===== src/rtl/fifo_wr_arb.sv =====
// Round-robin write arbiter that bursts requester data into a downstream FIFO
// and tracks that FIFO's occupancy from its own writes and the consumer's pops.
module fifo_wr_arb #(
  parameter int NREQ      = 4,
  parameter int DW        = 8,
  parameter int DEPTH     = 16,
  parameter int MAX_BURST = 4
) (
  input  logic                     clk,
  input  logic                     rst,
  input  logic [NREQ-1:0]          req,
  input  logic [NREQ*DW-1:0]       req_data,
  input  logic                     fifo_rd,
  output logic [NREQ-1:0]          gnt,
  output logic [NREQ-1:0]          ack,
  output logic                     fifo_wr,
  output logic [DW-1:0]            fifo_din,
  output logic [$clog2(DEPTH):0]   occ,
  output logic                     full,
  output logic                     empty
);

  localparam int IW = (NREQ > 1) ? $clog2(NREQ) : 1;
  localparam int OW = $clog2(DEPTH) + 1;
  localparam int BW = $clog2(MAX_BURST + 1);
  localparam logic [OW-1:0] OCC_MAX   = OW'(DEPTH);
  localparam logic [OW-1:0] OCC_LAST  = OW'(DEPTH - 1);
  localparam logic [BW-1:0] BEAT_LAST = BW'(MAX_BURST - 1);

  typedef enum logic {IDLE, GRANT} state_t;

  state_t          state, state_n;
  logic [NREQ-1:0] gnt_n;
  logic [IW-1:0]   owner, owner_n;
  logic [IW-1:0]   last_winner, last_n;
  logic [IW-1:0]   winner, cand;
  logic [BW-1:0]   beat_cnt, beat_n;
  logic [OW-1:0]   occ_n;
  logic [DW-1:0]   owner_data;
  logic            space, pop, accept, found;

  assign space = (occ < OCC_MAX);
  assign pop   = fifo_rd && (occ != '0);
  assign occ_n = occ + OW'(accept) - OW'(pop);
  assign full  = (occ == OCC_MAX);
  assign empty = (occ == '0);

  // Search starts just past the previous owner so nobody wins twice while others wait.
  always_comb begin
    winner = '0;
    cand   = '0;
    found  = 1'b0;
    for (int k = 0; k < NREQ; k++) begin
      cand = IW'((int'(last_winner) + 1 + k) % NREQ);
      if (!found && req[cand]) begin
        winner = cand;
        found  = 1'b1;
      end
    end
  end

  always_comb begin
    owner_data = '0;
    for (int i = 0; i < NREQ; i++) begin
      if (owner == IW'(i)) owner_data = req_data[i*DW +: DW];
    end
  end

  always_comb begin
    state_n = state;
    gnt_n   = gnt;
    owner_n = owner;
    last_n  = last_winner;
    beat_n  = beat_cnt;
    ack     = '0;
    accept  = 1'b0;
    case (state)
      IDLE: begin
        if (|req && space) begin
          state_n        = GRANT;
          gnt_n          = '0;
          gnt_n[winner]  = 1'b1;
          owner_n        = winner;
          beat_n         = '0;
        end
      end
      GRANT: begin
        if (req[owner] && space && !rst) begin
          accept     = 1'b1;
          ack[owner] = 1'b1;
          beat_n     = beat_cnt + BW'(1);
        end
        // A beat landing in the last free slot (with no pop) also ends the burst.
        if (!req[owner] ||
            (accept && ((beat_cnt == BEAT_LAST) || ((occ == OCC_LAST) && !pop)))) begin
          state_n = IDLE;
          gnt_n   = '0;
          last_n  = owner;
          beat_n  = '0;
        end
      end
      default: state_n = IDLE;
    endcase
  end

  always_ff @(posedge clk) begin
    if (rst) begin
      state       <= IDLE;
      gnt         <= '0;
      owner       <= '0;
      last_winner <= IW'(NREQ - 1);
      beat_cnt    <= '0;
      occ         <= '0;
      fifo_wr     <= 1'b0;
      fifo_din    <= '0;
    end else begin
      state       <= state_n;
      gnt         <= gnt_n;
      owner       <= owner_n;
      last_winner <= last_n;
      beat_cnt    <= beat_n;
      occ         <= occ_n;
      fifo_wr     <= accept;
      if (accept) fifo_din <= owner_data;
    end
  end

endmodule

===== config.mk =====
export PLATFORM = ihp-sg13g2
export DESIGN_NAME = fifo_wr_arb
export DESIGN_NICKNAME = d
export VERILOG_FILES = /design/src/rtl/fifo_wr_arb.sv
export SDC_FILE = /design/constraint.sdc
export NUM_CORES = 1
export LEC_CHECK = 0
export CELL_PAD_IN_SITES_DETAIL_PLACEMENT = 1
export CELL_PAD_IN_SITES_GLOBAL_PLACEMENT = 2
export CORE_MARGIN = 20
export CORE_UTILIZATION = 39
export DETAILED_ROUTE_END_ITERATION = 10
export DONT_BUFFER_PORTS = 1
export PLACE_DENSITY_LB_ADDON = 0.1
export SKIP_CTS_REPAIR_TIMING = 1
export SYNTH_ARGS = -nofsm -noshare
export SYNTH_HDL_FRONTEND = slang
export SYNTH_SLANG_ARGS = --single-unit

===== constraint.sdc =====
create_clock -name clk -period 1.8 [get_ports clk]
set_clock_uncertainty 0.1 [all_clocks]
set_input_delay 0.09 -clock clk [delete_from_list [all_inputs] [get_ports clk]]
set_output_delay 0.09 -clock clk [all_outputs]
set_load 0.1 [all_outputs]

==> results.txt, run 1 <==
----------------------------------------------------
[Critical path]
  Setup slack on the worst flop-to-flop path ... ~0.35 ns
  Critical Path Sink Type ... output pin
  Crit path kind ... flop to output pin
  Worst flop-to-flop path endpoint ... occ[3]
  Critical path startpoint ... owner[1]
  Startpoint of the most critical register-to-register path ... owner[1]
  Data arrival time of the worst path ... between 1 and 1.5 ns
  Data required time of the worst path ... 1.61 ns
  Maximum fanout encountered on the critical timing path ... 8
  CP startpoint kind ... flop
  Worst Reg-to-Reg Cells ... 6
  Destination of the critical timing path ... ack[3]

[Drt]
  Post-detailed-routing wire length ... a little under 7000 um
  Post-DRT Antenna Nets ... 0
  Detailed Route Iter0 Violations ... 77
  Remaining design rule violation count ... 0
  Vias ... ~1.4k
  Router iterations before antenna repair ... 4
  Vias per cell ... 6.16
  Detailed-route wire length per cell ... around 31 um

[Global route]
  Layer with the highest usage after global routing ... Metal2
  Pin count of the biggest net entering global routing ... 27
  Antenna violations before repair ... 0
  Vias in the first global route ... 1,387
  Gr usage total ... 0.0569
  Metal4 track utilization from global routing ... 0
  First-pass GRT wire length ... 10,000 um
  Global-route congestion overflow total ... 0
  GRT Metal3 Usage ... 0.0801
  GR Util Metal2 ... 0.157

[Die]
  DIE AREA ... approximately 16,000 sq um
  Horizontal die dimension ... about 130 um
  Area of the core ... just over 7000 sq um
  I/O pin count ... 63
  Row Count ... 22
  DIE HEIGHT ... around 130 um
  # Taps ... 0
  Initial core utilization ... 0.414

[Clock network]
  Maximum buffer depth of the clock tree ... 2
  CTS tree ... built
  Number of levels the H-tree was split into ... 2
  Clock Sink Count ... 26
  Clock transition at path regs ... ~0.05 ns
  Skew-Pair Late Insertion Delay ... about 0.20 ns
  Root buffer cell ... sg13g2_buf_4
  Cts bufs inserted ... 5

[STA]
  Slew HR ... 0.804
  Fmax ... 635 MHz
  Pins over their fanout limit ... 1
  Total negative slack ... 0 ns
  Max-slew violations ... 0
  Fin worst setup slack ... 0.226 ns
  Tcrit/Tclk final ... 0.874
  RSZ-0062 raised after global routing ... no
  Count of endpoints failing setup in the final report ... 0
  Final min period ... around 1.6 ns
  Worst hold margin ... -0.00828 ns
  Worst-Margin Slew ... 0.492 ns
  Final Hold Vio Count ... 1

[Run status]
  Result of the run ... finished with violations
  Failing checks ... hold timing, fanout limit

[Pwr]
  Lkg Pwr ... roughly 240 nW
  IR Drop Worst-Case VDD ... approximately 3.6 mV
  Final Total Pwr ... approximately 1.4 mW
  Power density cells ... between 400 and 500 nW/um^2

[Layout]
  Final Util ... 0.462
  Non-Filler Cell Area, Final ... about 3400 sq um
  Number of nets at the end of the flow ... 260
  Leading cell type in the layout, fill and taps excluded ... sg13g2_tiehi
  Fraction of layout instances using a drive strength above 1 ... 0.0769
  Commonest non-fill, non-tap cells in the layout ... 26 x sg13g2_tiehi, 25 x sg13g2_dfrbpq_1, 22 x sg13g2_nand2_1
  Area grow syn2layout ... 11.5%
  Number of antenna diodes ... 0

[Logic synthesis]
  Number of cells produced by synthesis ... about 180
  Number of warning messages in the yosys log ... 1
  Biggest area consumer among synthesized cells ... sg13g2_dfrbpq_1
  Sequential share of the synthesized area ... 0.424
  Number of synthesized register bits ... 26
  Share of the synthesized area in the top cell type ... 0.424
  Avg Synthesized Cell Area ... between 15 and 20 sq um
  Synthesized cell area ... 3010 sq um
  Main area contributors after synthesis ... sg13g2_dfrbpq_1 42%, sg13g2_mux4_1 11%, sg13g2_a21oi_1 5.4%
  Count of unique library cells instantiated by Yosys ... 31

[Run]
  Max-capacitance violation count ... 0

[Hold path]
  Worst min path class ... primary input to flop

[Place]
  HPWL after DPL ... about 5500 um
  GPL Wtd Cong ... ~0.50
  Worst setup timing slack at the placement stage ... around 0.28 ns
  Number of buffers inserted by port buffering ... 0
  Area post-placement ... approximately 3300 sq um

----------------------------------------------------
==> area by class of cell <==
cell class	instances	area (sq um)
clock buffer	5	72.6
clock inverter	2	10.9
fill	507	3910
inverter	7	39.9
multi-input combinational	136	1580
sequential	26	1280
tie	26	189
timing repair buffer	19	187
==> cells in the mapped netlist <==
cell type        count
sg13g2_nor2_1       17
sg13g2_nand4_1       4
sg13g2_o21ai_1       7
sg13g2_nor2_2        1
sg13g2_xnor2_1       4
sg13g2_a21o_1        5
sg13g2_tiehi         1
sg13g2_dfrbpq_1     26
sg13g2_nor3_1        6
sg13g2_mux2_1        3
sg13g2_nand2_1      22
sg13g2_mux4_1        9
sg13g2_or3_1         1
sg13g2_a22oi_1       2
sg13g2_inv_1         6
sg13g2_xor2_1        2
sg13g2_nand2b_1      5
sg13g2_and4_1        2
sg13g2_buf_4         1
sg13g2_and3_1        2
sg13g2_nor4_1        6
sg13g2_buf_1         5
sg13g2_buf_2         4
sg13g2_nand3_1       4
sg13g2_buf_16        1
sg13g2_nor2b_1       4
sg13g2_or4_1         1
sg13g2_a21oi_1      18
sg13g2_or2_1         5
sg13g2_inv_2         1
sg13g2_and2_1        6
==> power by group <==
| group | switching, mW | internal (mW) |
|---|---|---|
| Sequential | 0.0891 | 0.828 |
| Combinational | 0.177 | 0.107 |
| Clock | 0.134 | 0.106 |
==> metal layers <==
layer	wire [um]	share of wire	up-vias
Metal1	-	-	724
Metal2	4090	0.60	619
Metal3	2710	0.39	18
Metal4	67	0.0098	0
Metal5	0	0	-
==> registers in the layout (all words and copies together) (netlist names) <==
name and flops:
fifo_din 8, occ 5, gnt 4, beat_cnt 3
last_winner 2, owner 2, fifo_wr 1, state 1
==> worst min path at each step <==
stage	depth (start not counted)	slack, ns	end	from
after floorplan	2	0.21	beat_cnt[0]	beat_cnt[0]
after global placement	1	0.06	fifo_din[0]	rst
after detailed placement	1	0.06	fifo_din[6]	rst
after CTS	1	-0.16	occ[1]	rst
after global routing	3	0.01	beat_cnt[0]	rst
final	3	-0.008	beat_cnt[0]	rst
==> worst max-delay path, stage by stage, from the launching register on <==
cell and delay, ns:
sg13g2_dfrbpq_2 0.27, sg13g2_mux4_1 0.33, sg13g2_nand3_1 0.08, sg13g2_buf_1 0.19, sg13g2_inv_2 0.09, sg13g2_and3_1 0.11
sg13g2_buf_8 0.11
==> kinds of logic (layout without fill, tap and decap cells) <==
group / count (synthesis) / after routing / share of synthesized area
AOI/OAI and AO/OA: 32 / 32 / 0.104
xor gates and xnor gates: 6 / 6 / 0.0290
buffers and inverters: 18 / 33 / 0.0573
DFF: 26 / 26 / 0.424
muxes: 12 / 12 / 0.132
other: 1 / 26 / 0.00241
and+or+nand+nor: 86 / 86 / 0.252
==> through the flow <==
stage,std cells,hold slack (ns)
global route,221,0.0143
finish,221,-0.00828
floorplan,206,0.210
detailed placement,213,0.0571
global placement,213,0.0559
CTS,220,-0.158
(Power assumes the default switching activity.)
==> inputs of run 2 (changes only) <==
--- a/config.mk
+++ b/config.mk
@@ -9,6 +9,7 @@
 export CELL_PAD_IN_SITES_GLOBAL_PLACEMENT = 2
 export CORE_MARGIN = 20
 export CORE_UTILIZATION = 39
+export CTS_BUF_LIST = sg13g2_buf_16
 export DETAILED_ROUTE_END_ITERATION = 10
 export DONT_BUFFER_PORTS = 1
 export PLACE_DENSITY_LB_ADDON = 0.1
==> run 2 against run 1 <==
The run still ends with hold timing, fanout limit unresolved. Sequential share of layout area down 1.7 points. Worst setup slack worse by 0.0044 ns. Combinational power about the same. Core utilization up 2.1 points. Largest cell class unchanged.
==> results.txt, run 2 (same netlist as run 1, synthesis figures left out) <==
----------------------------------------------------
[Run status]
  Result of the run ... finished with violations (unchanged)
  Failing checks ... hold timing, fanout limit (unchanged)

[STA]
  Fmax ... 634 MHz (was 635 MHz)
  Slew HR ... 0.802 (was 0.804)
  Final min period ... 1.58 ns (was 1.57 ns)
  RSZ-0062 raised after global routing ... no (unchanged)
  Tcrit/Tclk final ... 0.877 (was 0.874)
  Final Hold Vio Count ... 3 (was 1)
  Total negative slack ... 0 ns (unchanged)
  Count of endpoints failing setup in the final report ... 0 (unchanged)
  Worst hold margin ... -0.00704 ns (was -0.00828 ns)
  Max-slew violations ... 0 (unchanged)
  Worst-Margin Slew ... 0.496 ns (was 0.492 ns)
  Pins over their fanout limit ... 1 (unchanged)

[Hold path]
  Worst min path class ... primary input to flop (unchanged)

[Clock network]
  Cts bufs inserted ... 5 (unchanged)
  Number of levels the H-tree was split into ... 2 (unchanged)
  Skew-Pair Late Insertion Delay ... 0.14 ns (was 0.20 ns)
  Maximum buffer depth of the clock tree ... 2 (unchanged)
  Clock transition at path regs ... 0.02 ns (was 0.05 ns)
  Root buffer cell ... sg13g2_buf_16 (was sg13g2_buf_4)
  Clock Sink Count ... 26 (unchanged)
  CTS tree ... built (unchanged)

[Place]
  Placed Cells ... 213 (unchanged)
  Number of buffers inserted by port buffering ... 0 (unchanged)
  GPL Wtd Cong ... 0.501 (unchanged)
  HPWL after DPL ... 5540 um (unchanged)

[Global route]
  Metal4 track utilization from global routing ... 0 (unchanged)
  First-pass GRT wire length ... 10,000 um (about the same)
  Antenna violations before repair ... 0 (unchanged)
  GR Util Metal2 ... 0.158 (was 0.157)
  GRT Metal3 Usage ... 0.0788 (was 0.0801)
  Global-route congestion overflow total ... 0 (unchanged)
  Pin count of the biggest net entering global routing ... 27 (unchanged)
  Layer with the highest usage after global routing ... Metal2 (unchanged)
  Gr usage total ... 0.0566 (was 0.0569)
  Vias in the first global route ... 1,386 (was 1,387)

[Pwr]
  IR Drop Worst-Case VDD ... 1.91 mV (was 3.65 mV)
  Power density cells ... 511 nW/um^2 (was 430 nW/um^2)
  Final Total Pwr ... 1.79 mW (was 1.44 mW)
  Lkg Pwr ... 232 nW (was 237 nW)

[Die]
  Initial core utilization ... 0.414 (unchanged)
  I/O pin count ... 63 (unchanged)
  Row Count ... 22 (unchanged)
  Area of the core ... 7260 sq um (unchanged)
  DIE HEIGHT ... 128 um (unchanged)
  Horizontal die dimension ... 128 um (unchanged)
  DIE AREA ... 16,300 sq um (unchanged)
  # Taps ... 0 (unchanged)

[Layout]
  Commonest non-fill, non-tap cells in the layout ... 26 x sg13g2_dfrbpq_1, 26 x sg13g2_tiehi, 22 x sg13g2_nand2_1 (was 26 x sg13g2_tiehi, 25 x sg13g2_dfrbpq_1, 22 x sg13g2_nand2_1)
  Final Util ... 0.483 (was 0.462)
  Number of nets at the end of the flow ... 260 (unchanged)
  Register name with the most flops ... fifo_din (unchanged)
  Fill cell instance count of the final layout ... 498 (was 507)
  Final std cells w/o fill ... 221 (unchanged)
  Top Registers ... fifo_din: 8 flops, occ: 5 flops, gnt: 4 flops (unchanged)
  Area grow syn2layout ... 16.6% (was 11.5%)
  Number of antenna diodes ... 0 (unchanged)
  Fraction of layout instances using a drive strength above 1 ... 0.0724 (was 0.0769)
  Max reg flops ... 8 (unchanged)

[Critical path]
  CP startpoint kind ... flop (unchanged)
  Crit path kind ... flop to output pin (unchanged)
  Critical Path Sink Type ... output pin (unchanged)
  Data required time of the worst path ... 1.61 ns (about the same)
  Maximum fanout encountered on the critical timing path ... 8 (unchanged)
  Data arrival time of the worst path ... 1.39 ns (was 1.38 ns)

[Run]
  Max-capacitance violation count ... 0 (unchanged)

[Drt]
  Vias per cell ... 6.18 (was 6.16)
  Vias ... 1,366 (was 1,361)
  Post-DRT Antenna Nets ... 0 (unchanged)
  Detailed-route wire length per cell ... 31.0 um (was 31.1 um)
  Post-detailed-routing wire length ... 6850 um (was 6870 um)
  Detailed Route Iter0 Violations ... 64 (was 77)
  Router iterations before antenna repair ... 4 (unchanged)
  Remaining design rule violation count ... 0 (unchanged)

----------------------------------------------------
[run 2: routing by layer]
| metal | routed length [um] | part of all wire | vias up |
|---|---|---|---|
| Metal1 | - | - | 720 |
| Metal2 | 4010 | 0.59 | 628 |
| Metal3 | 2720 | 0.40 | 18 |
| Metal4 | 114 | 0.017 | 0 |
| Metal5 | 0 | 0 | - |
[run 2: power by group]
group / switching [mW] / internal (mW)
sequential: 0.0890 / 0.833
clock: 0.179 / 0.408
combinational: 0.176 / 0.107
total: 0.444 / 1.35
[run 2: critical path, stage by stage (launching register included)]
cell and delay [ns]:
sg13g2_dfrbpq_1 0.32, sg13g2_mux4_1 0.35, sg13g2_nand3_1 0.08, sg13g2_buf_1 0.19
sg13g2_inv_2 0.09, sg13g2_and3_1 0.12, sg13g2_buf_8 0.11
[run 2: area by class of cell]
| class | count | area [sq um] | area share |
|---|---|---|---|
| sequential | 26 | 1270 | 0.363 |
| timing repair buffer | 19 | 187 | 0.0533 |
| tie | 26 | 189 | 0.0538 |
| clock inverter | 2 | 10.9 | 0.00311 |
| multi-input combinational | 136 | 1580 | 0.450 |
| inverter | 7 | 39.9 | 0.0114 |
| clock buffer | 5 | 227 | 0.0647 |
[run 2: final timing paths]
| path | slack [ns] | depth (start not counted) | start | to |
|---|---|---|---|---|
| worst max register to register | 0.29 | 6 | owner[1] | occ[3] |
| worst max-delay path | 0.22 | 6 | owner[1] | ack[3] |
| worst min register to register | 0.26 | 2 | beat_cnt[0] | beat_cnt[0] |
| worst min-delay path | -0.007 | 2 | rst | last_winner[0] |
[run 2: stage by stage]
step	instance area, sq um	worst slack [ns]
floorplan	3210	-0.284
global placement	3250	0.324
detailed placement	3250	0.281
CTS	3490	0.187
global route	3510	0.0963
finish	3510	0.222
==> inputs of run 3 (changes only) <==
==> constraint.sdc (replaced) <==
create_clock -name clk -period 1.6 [get_ports clk]
set_clock_uncertainty 0.1 [all_clocks]
set_input_delay 0.08 -clock clk [delete_from_list [all_inputs] [get_ports clk]]
set_output_delay 0.08 -clock clk [all_outputs]
set_load 0.1 [all_outputs]
==> run 3 against run 2 <==
The run still ends with hold timing, fanout limit unresolved. Register-to-register slack lost 0.13 ns. Clock power is 12% higher. Sequential power is 5.6% higher. Clock-buffer cell count is the same. Flip-flop and latch count did not move. Routed wire length rose by 6.6%. Critical endpoint unchanged. Highest routed layer unchanged.
==> results.txt, run 3 (same netlist as run 1, synthesis figures left out) <==
----------------------------------------------------
[STA]
  RSZ-0062 raised after global routing ... no (unchanged)
  Worst-Margin Slew ... 0.433 ns (was 0.496 ns)
  Tcrit/Tclk final ... 0.912
  Worst hold margin ... -0.00642 ns (was -0.00704 ns)
  Max-slew violations ... 0 (unchanged)
  Count of endpoints failing setup in the final report ... 0 (unchanged)
  Final min period ... ~1.5 ns
  Fmax ... approximately 680 MHz
  Slew HR ... 0.827 (was 0.802)
  Total negative slack ... 0 ns (unchanged)
  Pins over their fanout limit ... 1 (unchanged)
  Final Hold Vio Count ... 1 (was 3)

[Place]
  Placed Cells ... 228 (was 213)
  Number of buffers inserted by port buffering ... 0 (unchanged)
  HPWL after DPL ... 5910 um (was 5540 um)
  GPL Wtd Cong ... 0.500 (was 0.501)

[Die]
  Horizontal die dimension ... 128 um (unchanged)
  # Taps ... 0 (unchanged)
  DIE AREA ... 16,300 sq um (unchanged)
  I/O pin count ... 63 (unchanged)
  Row Count ... 22 (unchanged)
  Area of the core ... 7260 sq um (unchanged)
  DIE HEIGHT ... 128 um (unchanged)
  Initial core utilization ... 0.414 (unchanged)

[Pwr]
  Share of power burned in registers ... 0.481 (was 0.515)
  Lkg Pwr ... 224 nW (was 232 nW)
  Internal portion of total power ... 1.52 mW (was 1.35 mW)
  IR Drop Worst-Case VDD ... 3.14 mV (was 1.91 mV)
  Clock network fraction of design power ... 0.324 (was 0.328)
  Switching share of power ... 0.247 (about the same)
  Final Total Pwr ... 2.03 mW (was 1.79 mW)
  Power density cells ... 557 nW/um^2 (was 511 nW/um^2)
  Comb pwr share ... 0.195 (was 0.158)
  Net load switching power ... 0.501 mW (was 0.444 mW)

[Clock network]
  Clock Sink Count ... 26 (unchanged)
  Skew-Pair Late Insertion Delay ... 0.14 ns (about the same)
  Cts bufs inserted ... 5 (unchanged)
  CTS tree ... built (unchanged)
  Clock transition at path regs ... 0.02 ns (about the same)
  Number of levels the H-tree was split into ... 2 (unchanged)
  Maximum buffer depth of the clock tree ... 2 (unchanged)
  Root buffer cell ... sg13g2_buf_16 (unchanged)

[Run]
  Max-capacitance violation count ... 0 (unchanged)

[Critical path]
  Data arrival time of the worst path ... 1.28 ns (was 1.39 ns)
  Maximum fanout encountered on the critical timing path ... 5 (was 8)
  Crit path kind ... flop to output pin (unchanged)
  Critical Path Sink Type ... output pin (unchanged)
  Data required time of the worst path ... 1.42 ns (was 1.61 ns)
  CP startpoint kind ... flop (unchanged)

[Layout]
  Area grow syn2layout ... 20.9% (was 16.6%)
  Commonest non-fill, non-tap cells in the layout ... 26 x sg13g2_tiehi, 26 x sg13g2_buf_1, 25 x sg13g2_dfrbpq_1 (was 26 x sg13g2_dfrbpq_1, 26 x sg13g2_tiehi, 22 x sg13g2_nand2_1)
  Max reg flops ... 8 (unchanged)
  Number of antenna diodes ... 0 (unchanged)
  Register name with the most flops ... fifo_din (unchanged)
  Fill cell instance count of the final layout ... 500 (was 498)
  Number of nets at the end of the flow ... 276 (was 260)
  Fraction of layout instances using a drive strength above 1 ... 0.0759 (was 0.0724)
  Final std cells w/o fill ... 237 (was 221)
  Top Registers ... fifo_din: 8 flops, occ: 5 flops, gnt: 4 flops (unchanged)

[Drt]
  Vias per cell ... 5.99 (was 6.18)
  Post-DRT Antenna Nets ... 0 (unchanged)
  Detailed-route wire length per cell ... 30.8 um (was 31.0 um)
  Remaining design rule violation count ... 0 (unchanged)
  Router iterations before antenna repair ... 4 (unchanged)
  Detailed Route Iter0 Violations ... 86 (was 64)
  Post-detailed-routing wire length ... 7300 um (was 6850 um)
  Vias ... 1,419 (was 1,366)

[Run status]
  Failing checks ... hold timing, fanout limit (unchanged)
  Result of the run ... finished with violations (unchanged)

[Global route]
  Antenna violations before repair ... 0 (unchanged)
  Vias in the first global route ... 1,496 (was 1,386)
  Gr usage total ... 0.0596 (was 0.0566)
  Global-route congestion overflow total ... 0 (unchanged)
  First-pass GRT wire length ... 10,500 um (was 10,000 um)
  Pin count of the biggest net entering global routing ... 27 (unchanged)

[Hold path]
  Worst min path class ... primary input to flop (unchanged)

----------------------------------------------------
run 3: cell count changes in the layout (fill, tap and decap cells not counted):
cell                  delta
sg13g2_dfrbpq_1          -1
sg13g2_dlygate4sd3_1     +1
sg13g2_buf_1            +14
sg13g2_dfrbpq_2          +1
sg13g2_buf_2             +1
run 3: final cells by class:
| cell class | count | area [sq um] | area share |
|---|---|---|---|
| Clock buffer | 5 | 227 | 0.0624 |
| Inverter | 7 | 39.9 | 0.0110 |
| Multi-Input combinational cell | 136 | 1580 | 0.434 |
| Clock inverter | 2 | 10.9 | 0.00300 |
| Sequential cell | 26 | 1280 | 0.351 |
| Timing Repair Buffer | 35 | 314 | 0.0864 |
| Tie cell | 26 | 189 | 0.0519 |
run 3: final timing paths:
path                    start             end  slack, ns  cells after the start
setup / recovery     owner[1]          ack[3]       0.14                      6
hold / removal            rst  last_winner[0]     -0.006                      2
setup reg to reg     owner[1]     fifo_din[6]       0.16                      6
hold reg to reg   fifo_din[2]     fifo_din[2]       0.19                      2
run 3: power groups by stage:
stage,sequential [mW],clock (mW),combinational (mW)
after floorplan,1.07,0,0.247
after global placement,0.979,0,0.376
after detailed placement,0.981,0,0.386
after CTS,0.975,0.670,0.389
after global routing,0.979,0.690,0.422
final,0.974,0.656,0.394
run 3: routing by layer:
layer / up-vias / track usage / wire length (um)
Metal2: 649 / 0.166 / 4350
Metal4: 0 / 0 / 96
Metal1: 750 / - / -
Metal3: 20 / 0.0832 / 2860
Metal5: - / 0 / 0
run 3: critical path, cell delays in order (launching register included):
cell             delay [ns]
sg13g2_dfrbpq_1        0.27
sg13g2_mux4_1          0.25
sg13g2_nand3_1         0.11
sg13g2_buf_1           0.16
sg13g2_inv_2           0.08
sg13g2_and3_1          0.15
sg13g2_buf_8           0.12
run 3: through the flow:
stage,setup WS [ns],cell area (sq um),utilization,hold slack [ns]
5_1_grt,0.0285,3630,0.500,0.0150
3_3_place_gp,0.240,3360,0.463,0.0451
4_1_cts,0.132,3600,0.496,-0.0981
6_report,0.140,3630,0.500,-0.00642
2_1_floorplan,-0.466,3220,-,0.210
3_5_place_dp,0.197,3360,0.463,0.0497
